[src/rtl/button_sim_pkg.sv]
// Shared types and constants for the button-press stimulus generator:
// the sequencer state encoding, the LFSR feedback mask and default seed,
// and a single-step helper for the 16-bit Galois LFSR.
package button_sim_pkg;

    typedef enum logic [2:0] {
        IDLE,
        PRESS_BOUNCE,
        HOLD,
        RELEASE_BOUNCE,
        GAP
    } state_t;

    // Right-shifting Galois form of x^16 + x^14 + x^13 + x^11 + 1
    localparam logic [15:0] LFSR_TAPS         = 16'hB400;
    localparam logic [15:0] LFSR_DEFAULT_SEED = 16'hACE1;

    function automatic logic [15:0] lfsr_next(input logic [15:0] cur);
        return {1'b0, cur[15:1]} ^ (cur[0] ? LFSR_TAPS : 16'h0000);
    endfunction

endpackage

[src/rtl/lfsr16.sv]
// 16-bit Galois LFSR that steps only when asked, so the pseudorandom
// sequence is consumed exactly once per bounce edge.
module lfsr16
    import button_sim_pkg::*;
#(
    parameter logic [15:0] seed = LFSR_DEFAULT_SEED
)(
    input  logic        clk,
    input  logic        rst,
    input  logic        adv,
    output logic [15:0] q
);

    // Hold the seed in reset, advance one step on each request
    always_ff @(posedge clk or posedge rst) begin
        if (rst) begin
            q <= seed;
        end else if (adv) begin
            q <= lfsr_next(q);
        end
    end

endmodule

[src/rtl/button_press_gen.sv]
// Button-press stimulus generator. On a start request it emits an active-low
// waveform: press bounce, settled hold, release bounce, quiet gap, and then
// pulses done and bumps its own press counter.
// Build option BOUNCE_LFSR_EN: when defined, each bounce level lasts a
// pseudorandom 1..2^BOUNCE_W cycles drawn from an lfsr16 instance; when not
// defined, every level lasts 2^(BOUNCE_W-1) cycles and no LFSR exists.
module button_press_gen
    import button_sim_pkg::*;
#(
    parameter int unsigned BOUNCE_TOGGLES = 7,
    parameter int unsigned BOUNCE_W       = 8,
    parameter logic [23:0] HOLD_CYC       = 24'd600000,
    parameter logic [23:0] GAP_CYC        = 24'd240000,
    parameter logic [15:0] LFSR_SEED      = LFSR_DEFAULT_SEED
)(
    input  logic       clk,
    input  logic       rst,
    input  logic       start,
    input  logic       abort,
    output logic       btn_n,
    output logic       busy,
    output logic       done,
    output logic [7:0] press_count
);

    localparam int unsigned IVL_W     = BOUNCE_W + 1;
    localparam int unsigned EDGE_W    = $clog2(BOUNCE_TOGGLES + 1);
    localparam int unsigned FIXED_IVL = 1 << (BOUNCE_W - 1);

    state_t              state_q, state_d;
    logic                btn_q, btn_d;
    logic                done_q, done_d;
    logic [7:0]          count_q, count_d;
    logic [IVL_W-1:0]    ivl_q, ivl_d;
    logic [EDGE_W-1:0]   edge_q, edge_d;
    logic [23:0]         hold_q, hold_d;
    logic [IVL_W-1:0]    ivl_load;
    logic                lfsr_adv;

`ifdef BOUNCE_LFSR_EN
    logic [15:0] lfsr_q;
    logic        unused_lfsr_bits;

    lfsr16 #(.seed(LFSR_SEED)) u_lfsr (
        .clk (clk),
        .rst (rst),
        .adv (lfsr_adv),
        .q   (lfsr_q)
    );

    assign ivl_load         = {1'b0, lfsr_q[BOUNCE_W-1:0]} + IVL_W'(1);
    assign unused_lfsr_bits = ^lfsr_q;
`else
    logic unused_lfsr_adv;

    assign ivl_load        = IVL_W'(FIXED_IVL);
    assign unused_lfsr_adv = lfsr_adv;
`endif

    assign btn_n       = btn_q;
    assign busy        = (state_q != IDLE);
    assign done        = done_q;
    assign press_count = count_q;

    // State and waveform registers; reset forces the button line released at once
    always_ff @(posedge clk or posedge rst) begin
        if (rst) begin
            state_q <= IDLE;
            btn_q   <= 1'b1;
            done_q  <= 1'b0;
            count_q <= 8'd0;
            ivl_q   <= '0;
            edge_q  <= '0;
            hold_q  <= 24'd0;
        end else begin
            state_q <= state_d;
            btn_q   <= btn_d;
            done_q  <= done_d;
            count_q <= count_d;
            ivl_q   <= ivl_d;
            edge_q  <= edge_d;
            hold_q  <= hold_d;
        end
    end

    // Sequencer: each edge loads a fresh interval; abort overrides everything while busy
    always_comb begin
        state_d  = state_q;
        btn_d    = btn_q;
        done_d   = 1'b0;
        count_d  = count_q;
        ivl_d    = ivl_q;
        edge_d   = edge_q;
        hold_d   = hold_q;
        lfsr_adv = 1'b0;

        case (state_q)
            IDLE: begin
                if (start && !abort) begin
                    state_d  = PRESS_BOUNCE;
                    btn_d    = 1'b0;
                    edge_d   = EDGE_W'(1);
                    ivl_d    = ivl_load;
                    lfsr_adv = 1'b1;
                end
            end
            PRESS_BOUNCE, RELEASE_BOUNCE: begin
                if (ivl_q <= IVL_W'(1)) begin
                    if (edge_q < EDGE_W'(BOUNCE_TOGGLES)) begin
                        btn_d    = ~btn_q;
                        edge_d   = edge_q + EDGE_W'(1);
                        ivl_d    = ivl_load;
                        lfsr_adv = 1'b1;
                    end else begin
                        state_d = (state_q == PRESS_BOUNCE) ? HOLD : GAP;
                        hold_d  = (state_q == PRESS_BOUNCE) ? HOLD_CYC : GAP_CYC;
                        ivl_d   = '0;
                        edge_d  = '0;
                    end
                end else begin
                    ivl_d = ivl_q - IVL_W'(1);
                end
            end
            HOLD: begin
                if (hold_q <= 24'd1) begin
                    state_d  = RELEASE_BOUNCE;
                    btn_d    = 1'b1;
                    edge_d   = EDGE_W'(1);
                    ivl_d    = ivl_load;
                    lfsr_adv = 1'b1;
                    hold_d   = 24'd0;
                end else begin
                    hold_d = hold_q - 24'd1;
                end
            end
            GAP: begin
                if (hold_q <= 24'd1) begin
                    state_d = IDLE;
                    done_d  = 1'b1;
                    count_d = count_q + 8'd1;
                    hold_d  = 24'd0;
                end else begin
                    hold_d = hold_q - 24'd1;
                end
            end
            default: begin
                state_d = IDLE;
                btn_d   = 1'b1;
            end
        endcase

        if (abort && (state_q != IDLE)) begin
            state_d  = IDLE;
            btn_d    = 1'b1;
            done_d   = 1'b0;
            count_d  = count_q;
            ivl_d    = '0;
            edge_d   = '0;
            hold_d   = 24'd0;
            lfsr_adv = 1'b0;
        end
    end

endmodule

[config.mk]
export PLATFORM = ihp-sg13g2
export DESIGN_NAME = button_press_gen
export DESIGN_NICKNAME = d
export VERILOG_FILES = /design/src/rtl/button_sim_pkg.sv /design/src/rtl/lfsr16.sv /design/src/rtl/button_press_gen.sv
export SDC_FILE = /design/constraint.sdc
export NUM_CORES = 1
export LEC_CHECK = 0
export BUFFER_PORTS_ARGS = -buffer_cell sg13g2_buf_2
export CAP_MARGIN = 20
export CORE_UTILIZATION = 40
export CTS_CLUSTER_DIAMETER = 50
export DETAILED_ROUTE_END_ITERATION = 10
export GPL_TIMING_DRIVEN = 0
export PLACE_DENSITY = 0.58
export SYNTH_ARGS = -nofsm -noshare
export SYNTH_HDL_FRONTEND = slang
export SYNTH_SLANG_ARGS = --single-unit
[constraint.sdc]
create_clock -name clk -period 1.6 [get_ports clk]
set_clock_uncertainty 0.1 [all_clocks]
set_input_delay 0.08 -clock clk [delete_from_list [all_inputs] [get_ports clk]]
set_output_delay 0.08 -clock clk [all_outputs]
set_load 0.01 [all_outputs]
# == Word-level counts from Yosys, hierarchy flattened ==
# Cells that the tools add are included.
# op_classes
n_eq_ne,11
n_addsub,4
muxes,34
n_reduce_logical,15
magnitude_cmp,3
bitwise,2
# ops
op,count
$mux 24,4
$pmux 24 s2,1
$mux 9,4
$mux 3,11
$pmux 9 s3,1
$le 24x1->1 const B,1
$sub 24x1->24 const B,1
$mux 20,1
$ne 3x3->1 const B,6
$pmux 3 s4,1
$reduce_and 5->1,2
$le 9x1->1 const B,1
$pmux 3 s3,1
$reduce_and 3->1,3
$sub 9x1->9 const B,1
$add 8x1->8 const B,1
$mux 1,8
$mux 8,1
$eq 3x2->1 const B,2
$reduce_bool 3->1,2
$pmux 1 s4,1
$reduce_and 4->1,1
$reduce_bool 4->1,1
$reduce_or 2->1,2
9 further kinds,11
# totals
ff_bits,49
elab_cells,76
in_bits,4
out_inout_bits,11

# == Longest topological paths before layout ==
# Gate-level depths: netlist of run 1.
# logic_depth
ltp_word,6
depth_mapped,8
ltp_nobuf,5

# == Worst setup path before layout of run 1 ==
# Ideal clock, no wire load.
# synth_path
kind,register to register
startpoint,register hold_q[18]
endpoint,"register count_q[4], in the netlist press_count[4]"
slack_ns,0.173
setup_time_ns,0.123
synth_period_minus_slack_ns,1.427
path_buffers,1
path_stages_with_launch,7
arrival_ns,1.204
required_ns,1.377
cell_sequence,dfrbpq_1 > or4_1 > nor3_2 > and4_1 > buf_2 > nand4_1 > xnor2_1
# synth_between
elab_chain_len,2
# synth_lines
item,line_no,text
"start, declared",button_press_gen.sv:36,"logic [23:0] hold_q, hold_d;"
"start signal, assigned",button_press_gen.sv:82,hold_q <= hold_d;
$le 24x1->1,button_press_gen.sv:137,if (hold_q <= 24'd1) begin
$reduce_and 3->1 (no source line),-,
"end signal, assigned",button_press_gen.sv:79,count_q <= count_d;
"end, declared",button_press_gen.sv:33,"logic [7:0] count_q, count_d;"
# Every way passes these cells.
# A chain may end at the register's enable or synchronous reset.

# == Final worst setup path of run 1 ==
# layout_path
startpoint,register hold_q[18]
endpoint,"register count_q[7], in the netlist press_count[7]"
# Same word-level chain as after synthesis.

==> results.cfg, run 1 <==
[run_status]
outcome = finished clean

[synthesis]
synthesis.area_per_instance_um2 = 15.5
post_synthesis_net_count = 329
postSynthRegisterBits = 49
yosys_warnings = 1
proportion_of_synthesized_chip_area_in_sequential_cells = 0.477
synth.cell_area_mm2 = 0.00503
synthesis.instances = 325
synth.lib_cells_used.distinct = 31

[timing]
final.setup.tns_ns = 0
layout_worst_path_cycle_share = 0.945
finalHoldViolCount = 0
setup_viol_count_final = 0
whs_ns = 0.104
timing.final.max_slew_violations = 0
fmax_ghz = 0.662
max_slew_margin = 0.891
layout_min_cycle_time_ns = 1.51
max_fanout_violation_count = 0
max_slew.worst_pin.slew_ns = 0.273

[drt]
postRouteWirelength_um = 10400
vias_after_detailed_routing = 2643
post_drt_via_cell_ratio = 6.57
route.detailed.wl_per_inst_um = 26.0
metal4RoutedLength_um = 307
dr.pass1.iters = 4
first_iter_violations = 191
drc = 0
drt.antenna.violating_nets = 0
routed-wl-metal3_um = 4830
wirelength_metal2_um = 5300

[floorplanning]
design.core.area_mm2 = 0.0123
fp.dieW_um = 147
placement_rows = 29
floorplan.tapcells = 0
floorplan.initialDensity = 0.411
chipHeight_um = 147
die_area_mm2 = 0.0217
top_level_ports = 15

[worst_setup_path]
timing.critical_path.slowest_cell_delay_ns = 0.23
critical_path_arrival_ns = 1.53
crit_fanout = 8
worst_setup_path_start_kind = flop
crit_required_ns = 1.62
crit_path_cell_trace = or4_1, nor3_2, buf_8, and4_1, buf_2, buf_4, nand4_1, xnor2_1
r2r_setup_slack_ns = 0.09
critical_path.slowest_cell = or4_1
end_kind = flop
worst-setup-path-type = reg -> reg

[hold_path]
hold_path_class = in -> reg

[final_layout]
num-nets-final = 401
finalNonFillerCells = 402
area_of_combinational_cells_with_multiple_inputs_mm2 = 0.00251
flow.area_growth_from_synthesis_pct = 16.7
fill_cells = 752
antennaDiodeCount = 0
post_route_cells_drive_above_1_share = 0.169
area_of_all_sequential_standard_cells_mm2 = 0.00241

[clock_tree]
clock_sinks = 49
path_clk_slew_ns = 0.05
cts_htree_levels = 3
cts_tree = done
root_buffer = buf_4
ctsHoldBuffers = 0
cts_buffer_depth = 2
clk-insertion-delay-late_ns = 0.25
cts_buffers = 9

[global_routing]
grtUsagemetal2 = 0.162
grt_first_pass_wirelength_um = 16400
pin_count_of_the_biggest_net_entering_global_routing = 9
top_usage_layer = Metal2
grt.metal4_usage = 0
grt_pass1_vias = 2586
globalRouteTotalUtil = 0.0664
initial_antenna_violation_count = 0
grtUsagemetal3 = 0.109
grt-ovfl-total = 0

[power]
total_power_mw = 3.16
power.static_leakage_nw = 420
cellPowerDensity_mw_per_mm2 = 537
irDropWorstVdd_v = 0.00970

[placed_design]
dp.final_hpwl_um = 7480
routabilityCongestion = 0.452
placed_cells = 362
port_buffers = 14

[flow_run]
cap_violations = 0
-- cell usage in the layout, fill, tap and decap left out, drive strengths merged, types with 4 or more instances in the layout --
| cell | synthesis | final |
|---|---|---|
| a21o | 7 | 7 |
| a21oi | 28 | 28 |
| a221oi | 8 | 8 |
| a22oi | 10 | 10 |
| and2 | 9 | 9 |
| and3 | 4 | 4 |
| buf | 13 | 83 |
| dfrbpq | 49 | 49 |
| inv | 21 | 28 |
| nand2 | 31 | 31 |
| nand2b | 5 | 5 |
| nand3 | 19 | 19 |
| nand3b | 4 | 4 |
| nand4 | 9 | 9 |
| nor2 | 27 | 27 |
| nor3 | 15 | 15 |
| nor4 | 10 | 10 |
| o21ai | 26 | 26 |
| or4 | 7 | 7 |
| xnor2 | 9 | 9 |
-- through the flow --
step / area [um^2] / setup slack, ns / util
floorplan: 5030 / 0.173 / -
global placement: 5160 / -0.101 / 0.421
detailed placement: 5330 / -0.344 / 0.435
CTS: 5620 / -0.00385 / 0.458
global route: 5880 / -0.00973 / 0.479
finish: 5880 / 0.0887 / 0.479
-- kinds of logic (layout without fill, tap and decap cells) --
kind of cell,after synthesis,in the layout,synth area share
AO/OA/AOI/OAI,79,79,0.161
XOR/XNOR,12,12,0.0346
buffers and inverters,34,111,0.0447
flip-flops,49,49,0.477
AND/OR/NAND/NOR,151,151,0.283
-- synthesized netlist by cell type --
master	n	area, um^2
nand3b_1	4	50.8
a21oi_1	27	245
buf_1	7	50.8
or4_1	7	102
xnor2_1	9	131
nor2b_1	3	27.2
nor4_2	2	43.5
nand2b_1	5	45.4
and4_1	3	43.5
a22oi_1	10	108
nand2_1	31	225
nor3_1	14	127
nor2_2	1	10.9
buf_2	5	45.4
a21o_1	7	88.9
o21ai_1	26	236
inv_1	21	114
nand3_1	19	172
nand4_1	9	98.0
and2_1	9	81.6
xor2_1	3	43.5
a21oi_2	1	14.5
nor4_1	8	87.1
nor3_2	1	16.3
or2_1	2	18.1
a221oi_1	8	116
buf_4	1	14.5
or3_1	3	38.1
and3_1	4	50.8
dfrbpq_1	49	2400
nor2_1	26	189
-- power by group --
part | internal (mW) | switching, mW | total [mW]
Combinational | 0.285 | 0.383 | 0.668
Clock | 0.221 | 0.303 | 0.524
Sequential | 1.86 | 0.103 | 1.97
Total | 2.37 | 0.789 | 3.16
-- worst paths after layout --
| path | start | to | cells past startpoint |
|---|---|---|---|
| worst max-delay path | hold_q[18] | press_count[7] | 8 |
| worst min-delay path | abort | btn_n | 4 |
| worst max register to register | hold_q[18] | press_count[7] | 8 |
| worst min register to register | press_count[7] | press_count[7] | 1 |
| max in group asynchronous | rst | press_count[3] | 5 |
| min in group asynchronous | rst | hold_q[3] | 4 |
-- critical path: cells and delay by family (launching register included) --
kind | cells | cell delay (ns)
AND/OR/NAND/NOR | 4 | 0.64
flip-flops | 1 | 0.22
buffers and inverters | 3 | 0.31
XOR/XNOR | 1 | 0.12
-- flip-flops by register name (all words and copies together), names as in the netlist --
name / cells
btn_n: 1
hold_q: 24
ivl_q: 9
done: 1
press_count: 8
edge_q: 3
state_q: 3
-- cell type report --
class	instances	area share
sequential	49	0.410
multi-input combinational	242	0.426
timing repair buffer	62	0.0979
inverter	21	0.0195
buffer	12	0.0176
clock inverter	7	0.00649
clock buffer	9	0.0222
-- layer usage --
metal	vias to the layer above	share of wire
Metal4	2	0.029
Metal3	69	0.46
Metal2	1215	0.51
Metal5	-	0.00038
Metal1	1357	-
-- what timing repair did --
action                     CTS  global route
setup endpoints to repair   46            37
pin swaps                    5            15
cloned                       0             0
resized for setup           22            24
setup buffers                5            21
Note: power is estimated with default switching activity, not from simulation.
==> inputs of run 2 (changes only) <==
--- a/config.mk
+++ b/config.mk
@@ -7,11 +7,11 @@
 export LEC_CHECK = 0
 export BUFFER_PORTS_ARGS = -buffer_cell sg13g2_buf_2
 export CAP_MARGIN = 20
-export CORE_UTILIZATION = 40
+export CORE_UTILIZATION = 30
 export CTS_CLUSTER_DIAMETER = 50
 export DETAILED_ROUTE_END_ITERATION = 10
 export GPL_TIMING_DRIVEN = 0
-export PLACE_DENSITY = 0.58
+export PLACE_DENSITY = 0.46
 export SYNTH_ARGS = -nofsm -noshare
 export SYNTH_HDL_FRONTEND = slang
 export SYNTH_SLANG_ARGS = --single-unit
==> run 2 against run 1 <==
  * Worst setup slack got worse by 0.040 ns
  * Worst hold slack got worse by 0.0025 ns
  * Via count fell by 0.98%
  * Cell count fell by 1.2%
  * Count of clock-buffer cells in the layout did not move
  * Routed wire length rose by 1.2%
  * Largest power group unchanged
==> results.cfg, run 2 (synthesis gave the netlist of run 1 again) <==
[power]
cellPowerDensity_mw_per_mm2 = 541
share_seq_of_total_power = 0.621
share_clk_of_total_power = 0.166
sw_frac_of_total = 0.249
p_sw_mw = 0.787
cellInternalPower_mw = 2.37
total_power_mw = 3.16
irDropWorstVdd_v = 0.00335
power.static_leakage_nw = 666
power.share.combinational = 0.213

[flow_run]
cap_violations = 0

[global_routing]
grt_first_pass_wirelength_um = 16700
globalRouteTotalUtil = 0.0548
pin_count_of_the_biggest_net_entering_global_routing = 9
grt-ovfl-total = 0
grt_pass1_vias = 2691
initial_antenna_violation_count = 0

[final_layout]
num-nets-final = 396
layout_common_cells = dfrbpq_1 (47), buf_1 (35), nand2_1 (30)
layout.cells.most_common = dfrbpq_1
largest_register = hold_q
flow.area_growth_from_synthesis_pct = 16.0
flip_flop_count_of_the_largest_register_after_layout = 24
postLayoutCellArea_mm2 = 0.00584
antennaDiodeCount = 0
post_route_cells_drive_above_1_share = 0.159
fill_cells = 1040

[timing]
max_slew_margin = 0.869
setup_viol_count_final = 0
layout_min_cycle_time_ns = 1.55
fmax_ghz = 0.645
final.setup.tns_ns = 0
max_fanout_violation_count = 0
timing.final.max_slew_violations = 0
finalHoldViolCount = 0
layout_worst_path_cycle_share = 0.969
max_slew.worst_pin.slew_ns = 0.328
whs_ns = 0.101

[worst_setup_path]
end_kind = flop
path_common_cell = buf_8
worst-setup-path-type = reg -> reg
timing.critical_path.slowest_cell_delay_ns = 0.26
worst_setup_path_start_kind = flop
critical_path_arrival_ns = 1.58
crit_required_ns = 1.63
worst_path_dominant_cell_family = simple AND/OR/NAND/NOR gates
crit_fanout = 8
worstPathBufferInverterCount = 3
crit_path_cell_trace = nor4_1, and4_2, buf_8, buf_8, nand3_1, buf_1, a221oi_1, nand3b_1
critical_path.slowest_cell = and4_2
reg2reg_depth = 8
timing.critical_path.depth = 8

[floorplanning]
fp.dieW_um = 165
die_area_mm2 = 0.0271
chipHeight_um = 165
top_level_ports = 15
design.core.area_mm2 = 0.0161
floorplan.initialDensity = 0.313
floorplan.tapcells = 0
placement_rows = 33

[clock_tree]
cts_buffers = 9
root_buffer = buf_4
cts_htree_levels = 3
cts_tree = done
ctsHoldBuffers = 0
cts_buffer_depth = 2
clock_sinks = 49
path_clk_slew_ns = 0.06
clk-insertion-delay-late_ns = 0.24

[drt]
dr.pass1.iters = 4
drt.antenna.violating_nets = 0
drc = 0
postRouteWirelength_um = 10600
route.detailed.wl_per_inst_um = 26.6
first_iter_violations = 220
post_drt_via_cell_ratio = 6.59
vias_after_detailed_routing = 2617

[placed_design]
routabilityCongestion = 0.443
dp.final_hpwl_um = 7670
placed_area_mm2 = 0.00534
port_buffers = 14

[hold_path]
whs_path_depth = 4
hold_path_class = in -> reg

[run_status]
outcome = finished clean
[run 2: cell count changes in the layout (fill, tap and decap cells not counted), moves of 2 or more]
| cell | before | now |
|---|---|---|
| dfrbpq_2 | 4 | 2 |
| buf_8 | 2 | 5 |
| buf_4 | 18 | 15 |
| buf_1 | 39 | 35 |
| dfrbpq_1 | 45 | 47 |
[run 2: layout make-up]
cell class / count / area, um^2 / share of cell area
inverters: 21 / 114 / 0.0196
multi-input cells: 242 / 2490 / 0.426
repair buffers: 57 / 552 / 0.0944
clock inverters: 7 / 38.1 / 0.00652
plain buffers: 12 / 116 / 0.0199
clock buffers: 9 / 131 / 0.0224
flip-flops and latches: 49 / 2400 / 0.412
[run 2: final timing paths]
| path | start | to | slack (ns) |
|---|---|---|---|
| worst max-delay path | hold_q[11] | edge_q[0] | 0.05 |
| worst min-delay path | abort | btn_n | 0.10 |
| worst max register to register | hold_q[11] | edge_q[0] | 0.05 |
| worst min register to register | press_count[7] | press_count[7] | 0.18 |
| max in group asynchronous | rst | hold_q[8] | 0.58 |
| min in group asynchronous | rst | state_q[2] | 0.24 |
[run 2: power by group through the flow]
stage                     combinational [mW]  sequential (mW)  clock [mW]
after global routing                   0.742             1.97       0.585
after floorplan                        0.415             1.95           0
final                                  0.672             1.96       0.525
after detailed placement               0.557             1.97           0
after global placement                 0.530             1.98           0
after CTS                              0.604             1.95       0.543
[run 2: routing by layer]
metal | wire, um | global-route usage
Metal2 | 5400 | 0.131
Metal3 | 4930 | 0.0922
Metal4 | 239 | 0
Metal5 | 0 | 0
[run 2: what timing repair did]
item | CTS | global route
gates resized for setup | 22 | 21
endpoints found under the setup margin | 46 | 37
pin swaps | 5 | 12
setup buffers | 4 | 15
[run 2: through the flow]
step,utilization,worst slack [ns],std cells
after global routing,0.363,-0.0290,397
final,0.363,0.0490,397
after floorplan,-,0.173,325
after CTS,0.349,0.00207,383
after global placement,0.320,-0.167,339
after detailed placement,0.331,-0.333,363
[run 2: worst reg2reg max path, delay by kind of cell (launching register included)]
family | cells | stage delay, ns
AND/OR/NAND/NOR | 4 | 0.67
AO/OA/AOI/OAI | 1 | 0.13
buffers and inverters | 3 | 0.29
flip-flops | 1 | 0.25
==> inputs of run 3 (changes only) <==
--- a/config.mk
+++ b/config.mk
@@ -11,7 +11,9 @@
 export CTS_CLUSTER_DIAMETER = 50
 export DETAILED_ROUTE_END_ITERATION = 10
 export GPL_TIMING_DRIVEN = 0
+export MAX_ROUTING_LAYER = Metal4
 export PLACE_DENSITY = 0.46
+export SKIP_LAST_GASP = 1
 export SYNTH_ARGS = -nofsm -noshare
 export SYNTH_HDL_FRONTEND = slang
 export SYNTH_SLANG_ARGS = --single-unit
==> run 3 against run 2 <==
  * Worst setup slack gained 0.0040 ns
  * Register-to-register slack about the same
  * Combinational power is essentially flat
  * Largest power group unchanged
  * Core utilization rose by 0.15 points
  * First-iteration DRC count decreased by 22%
  * Fmax rose by 0.26%
  * Routed wire length up 0.66%
  * Sequential cell count unchanged
==> results.cfg, run 3 (synthesis gave the netlist of run 1 again) <==
[floorplanning]
floorplan.tapcells = 0
floorplan.initialDensity = 0.313
top_level_ports = 15
fp.dieW_um = 165
placement_rows = 33
design.core.area_mm2 = 0.0161
chipHeight_um = 165
die_area_mm2 = 0.0271

[placed_design]
placed_cells = 363
routabilityCongestion = 0.542
pre_cts_ws_ns = -0.333
placed_area_mm2 = 0.00534
dp.final_hpwl_um = 7670
port_buffers = 14

[final_layout]
flow.area_growth_from_synthesis_pct = 16.5
postLayoutCellArea_mm2 = 0.00586
post_route_cells_drive_above_1_share = 0.158
finalNonFillerCells = 398
fill_cells = 1037
antennaDiodeCount = 0
layout_common_cells = dfrbpq_1 (47), buf_1 (36), nand2_1 (30)
largest_register = hold_q
num-nets-final = 397
flip_flop_count_of_the_largest_register_after_layout = 24
layout.cells.most_common = dfrbpq_1

[clock_tree]
cts_htree_levels = 3
root_buffer = buf_4
ctsHoldBuffers = 0
cts_buffer_depth = 2
clock_sinks = 49
cts_buffers = 9
path_clk_slew_ns = 0.06
cts_tree = done
clk-insertion-delay-late_ns = 0.24

[global_routing]
grt_pass1_vias = 2708
grt-ovfl-total = 0
globalRouteTotalUtil = 0.0762
grt_first_pass_wirelength_um = 16700
initial_antenna_violation_count = 0
pin_count_of_the_biggest_net_entering_global_routing = 9

[worst_setup_path]
r2r_end = edge_q[0]
critical_path_arrival_ns = 1.57
worst_setup_path_start_kind = flop
setup.worst_path.start = hold_q[11]
r2r_setup_slack_ns = 0.05
end_kind = flop
worst_path_dominant_cell_family = simple AND/OR/NAND/NOR gates
timing.critical_path.slowest_cell_delay_ns = 0.26
critical_path.slowest_cell = and4_2
crit_fanout = 8
setup.worst_path.end = edge_q[0]
reg2reg_depth = 8
timing.critical_path.depth = 8
crit_path_cell_trace = nor4_1, and4_2, buf_8, buf_16, nand3_1, buf_1, a221oi_1, nand3b_1
r2r-start = hold_q[11]
crit_required_ns = 1.63
worstPathBufferInverterCount = 3
worst-setup-path-type = reg -> reg

[power]
total_power_mw = 3.16
power.static_leakage_nw = 666
share_seq_of_total_power = 0.621
sw_frac_of_total = 0.249
cellInternalPower_mw = 2.37
share_clk_of_total_power = 0.166
p_sw_mw = 0.787
power.share.combinational = 0.213
irDropWorstVdd_v = 0.00338
cellPowerDensity_mw_per_mm2 = 539

[drt]
first_iter_violations = 172
dr.pass1.iters = 6
vias_after_detailed_routing = 2632
route.detailed.wl_per_inst_um = 26.7
drt.antenna.violating_nets = 0
post_drt_via_cell_ratio = 6.61
drc = 0
postRouteWirelength_um = 10600

[timing]
max_slew.worst_pin.slew_ns = 0.328
max_fanout_violation_count = 0
setup_viol_count_final = 0
final.setup.worst_slack_ns = 0.0530
timing.final.max_slew_violations = 0
layout_min_cycle_time_ns = 1.55
fmax_ghz = 0.646
layout_worst_path_cycle_share = 0.967
finalHoldViolCount = 0
max_slew_margin = 0.869
whs_ns = 0.106

[hold_path]
hold_path_class = in -> reg
min-delay-start = abort

[run_status]
outcome = finished clean

[flow_run]
cap_violations = 0
==> run 3: power by group through the flow <==
stage / combinational [mW] / clock, mW / sequential (mW)
final: 0.674 / 0.523 / 1.96
after global routing: 0.745 / 0.585 / 1.97
after CTS: 0.604 / 0.543 / 1.95
after floorplan: 0.415 / 0 / 1.95
after detailed placement: 0.557 / 0 / 1.97
after global placement: 0.530 / 0 / 1.98
==> run 3: tightest hold or removal path: cells and delay by family <==
| kind | cells | cell delay [ns] |
|---|---|---|
| buf+inv | 1 | 0.10 |
| compound gates | 2 | 0.14 |
| simple gates | 1 | 0.05 |
==> run 3: through the flow <==
| step | util | setup TNS (ns) |
|---|---|---|
| 6_report | 0.364 | 0 |
| 5_1_grt | 0.364 | -0.0618 |
| 4_1_cts | 0.349 | 0 |
| 3_5_place_dp | 0.331 | -8.75 |
| 3_3_place_gp | 0.320 | -9.30 |
| 2_1_floorplan | - | 0 |
==> run 3: metal layers <==
metal,vias up,wire (um),global-route usage
Metal2,1246,5460,0.131
Metal3,37,4970,0.0924
Metal1,1349,-,-
Metal4,0,210,0
Metal5,-,0,-
==> run 3: what timing repair did <==
action / 4_1_cts / 5_1_grt
pin swaps: 5 / 13
gates cloned: 0 / 0
endpoints found under the setup margin: 46 / 36
resized for setup: 22 / 21
setup buffers: 4 / 16
==> run 3: final cells by class <==
cell class              instances  area, um^2  share of cell area
clock buffers                   9         131              0.0223
flip-flops and latches         49        2400               0.410
repair buffers                 58         575              0.0981
plain buffers                  12         116              0.0198
inverters                      21         114              0.0195
multi-input cells             242        2490               0.424
clock inverters                 7        38.1             0.00650
==> run 3: worst min path at each step <==
| stage | endpoint | cells after the start |
|---|---|---|
| after floorplan | ivl_q[8] | 2 |
| after global placement | ivl_q[8] | 2 |
| after detailed placement | ivl_q[8] | 2 |
| after CTS | btn_n | 4 |
| after global routing | btn_n | 4 |
| final | btn_n | 4 |
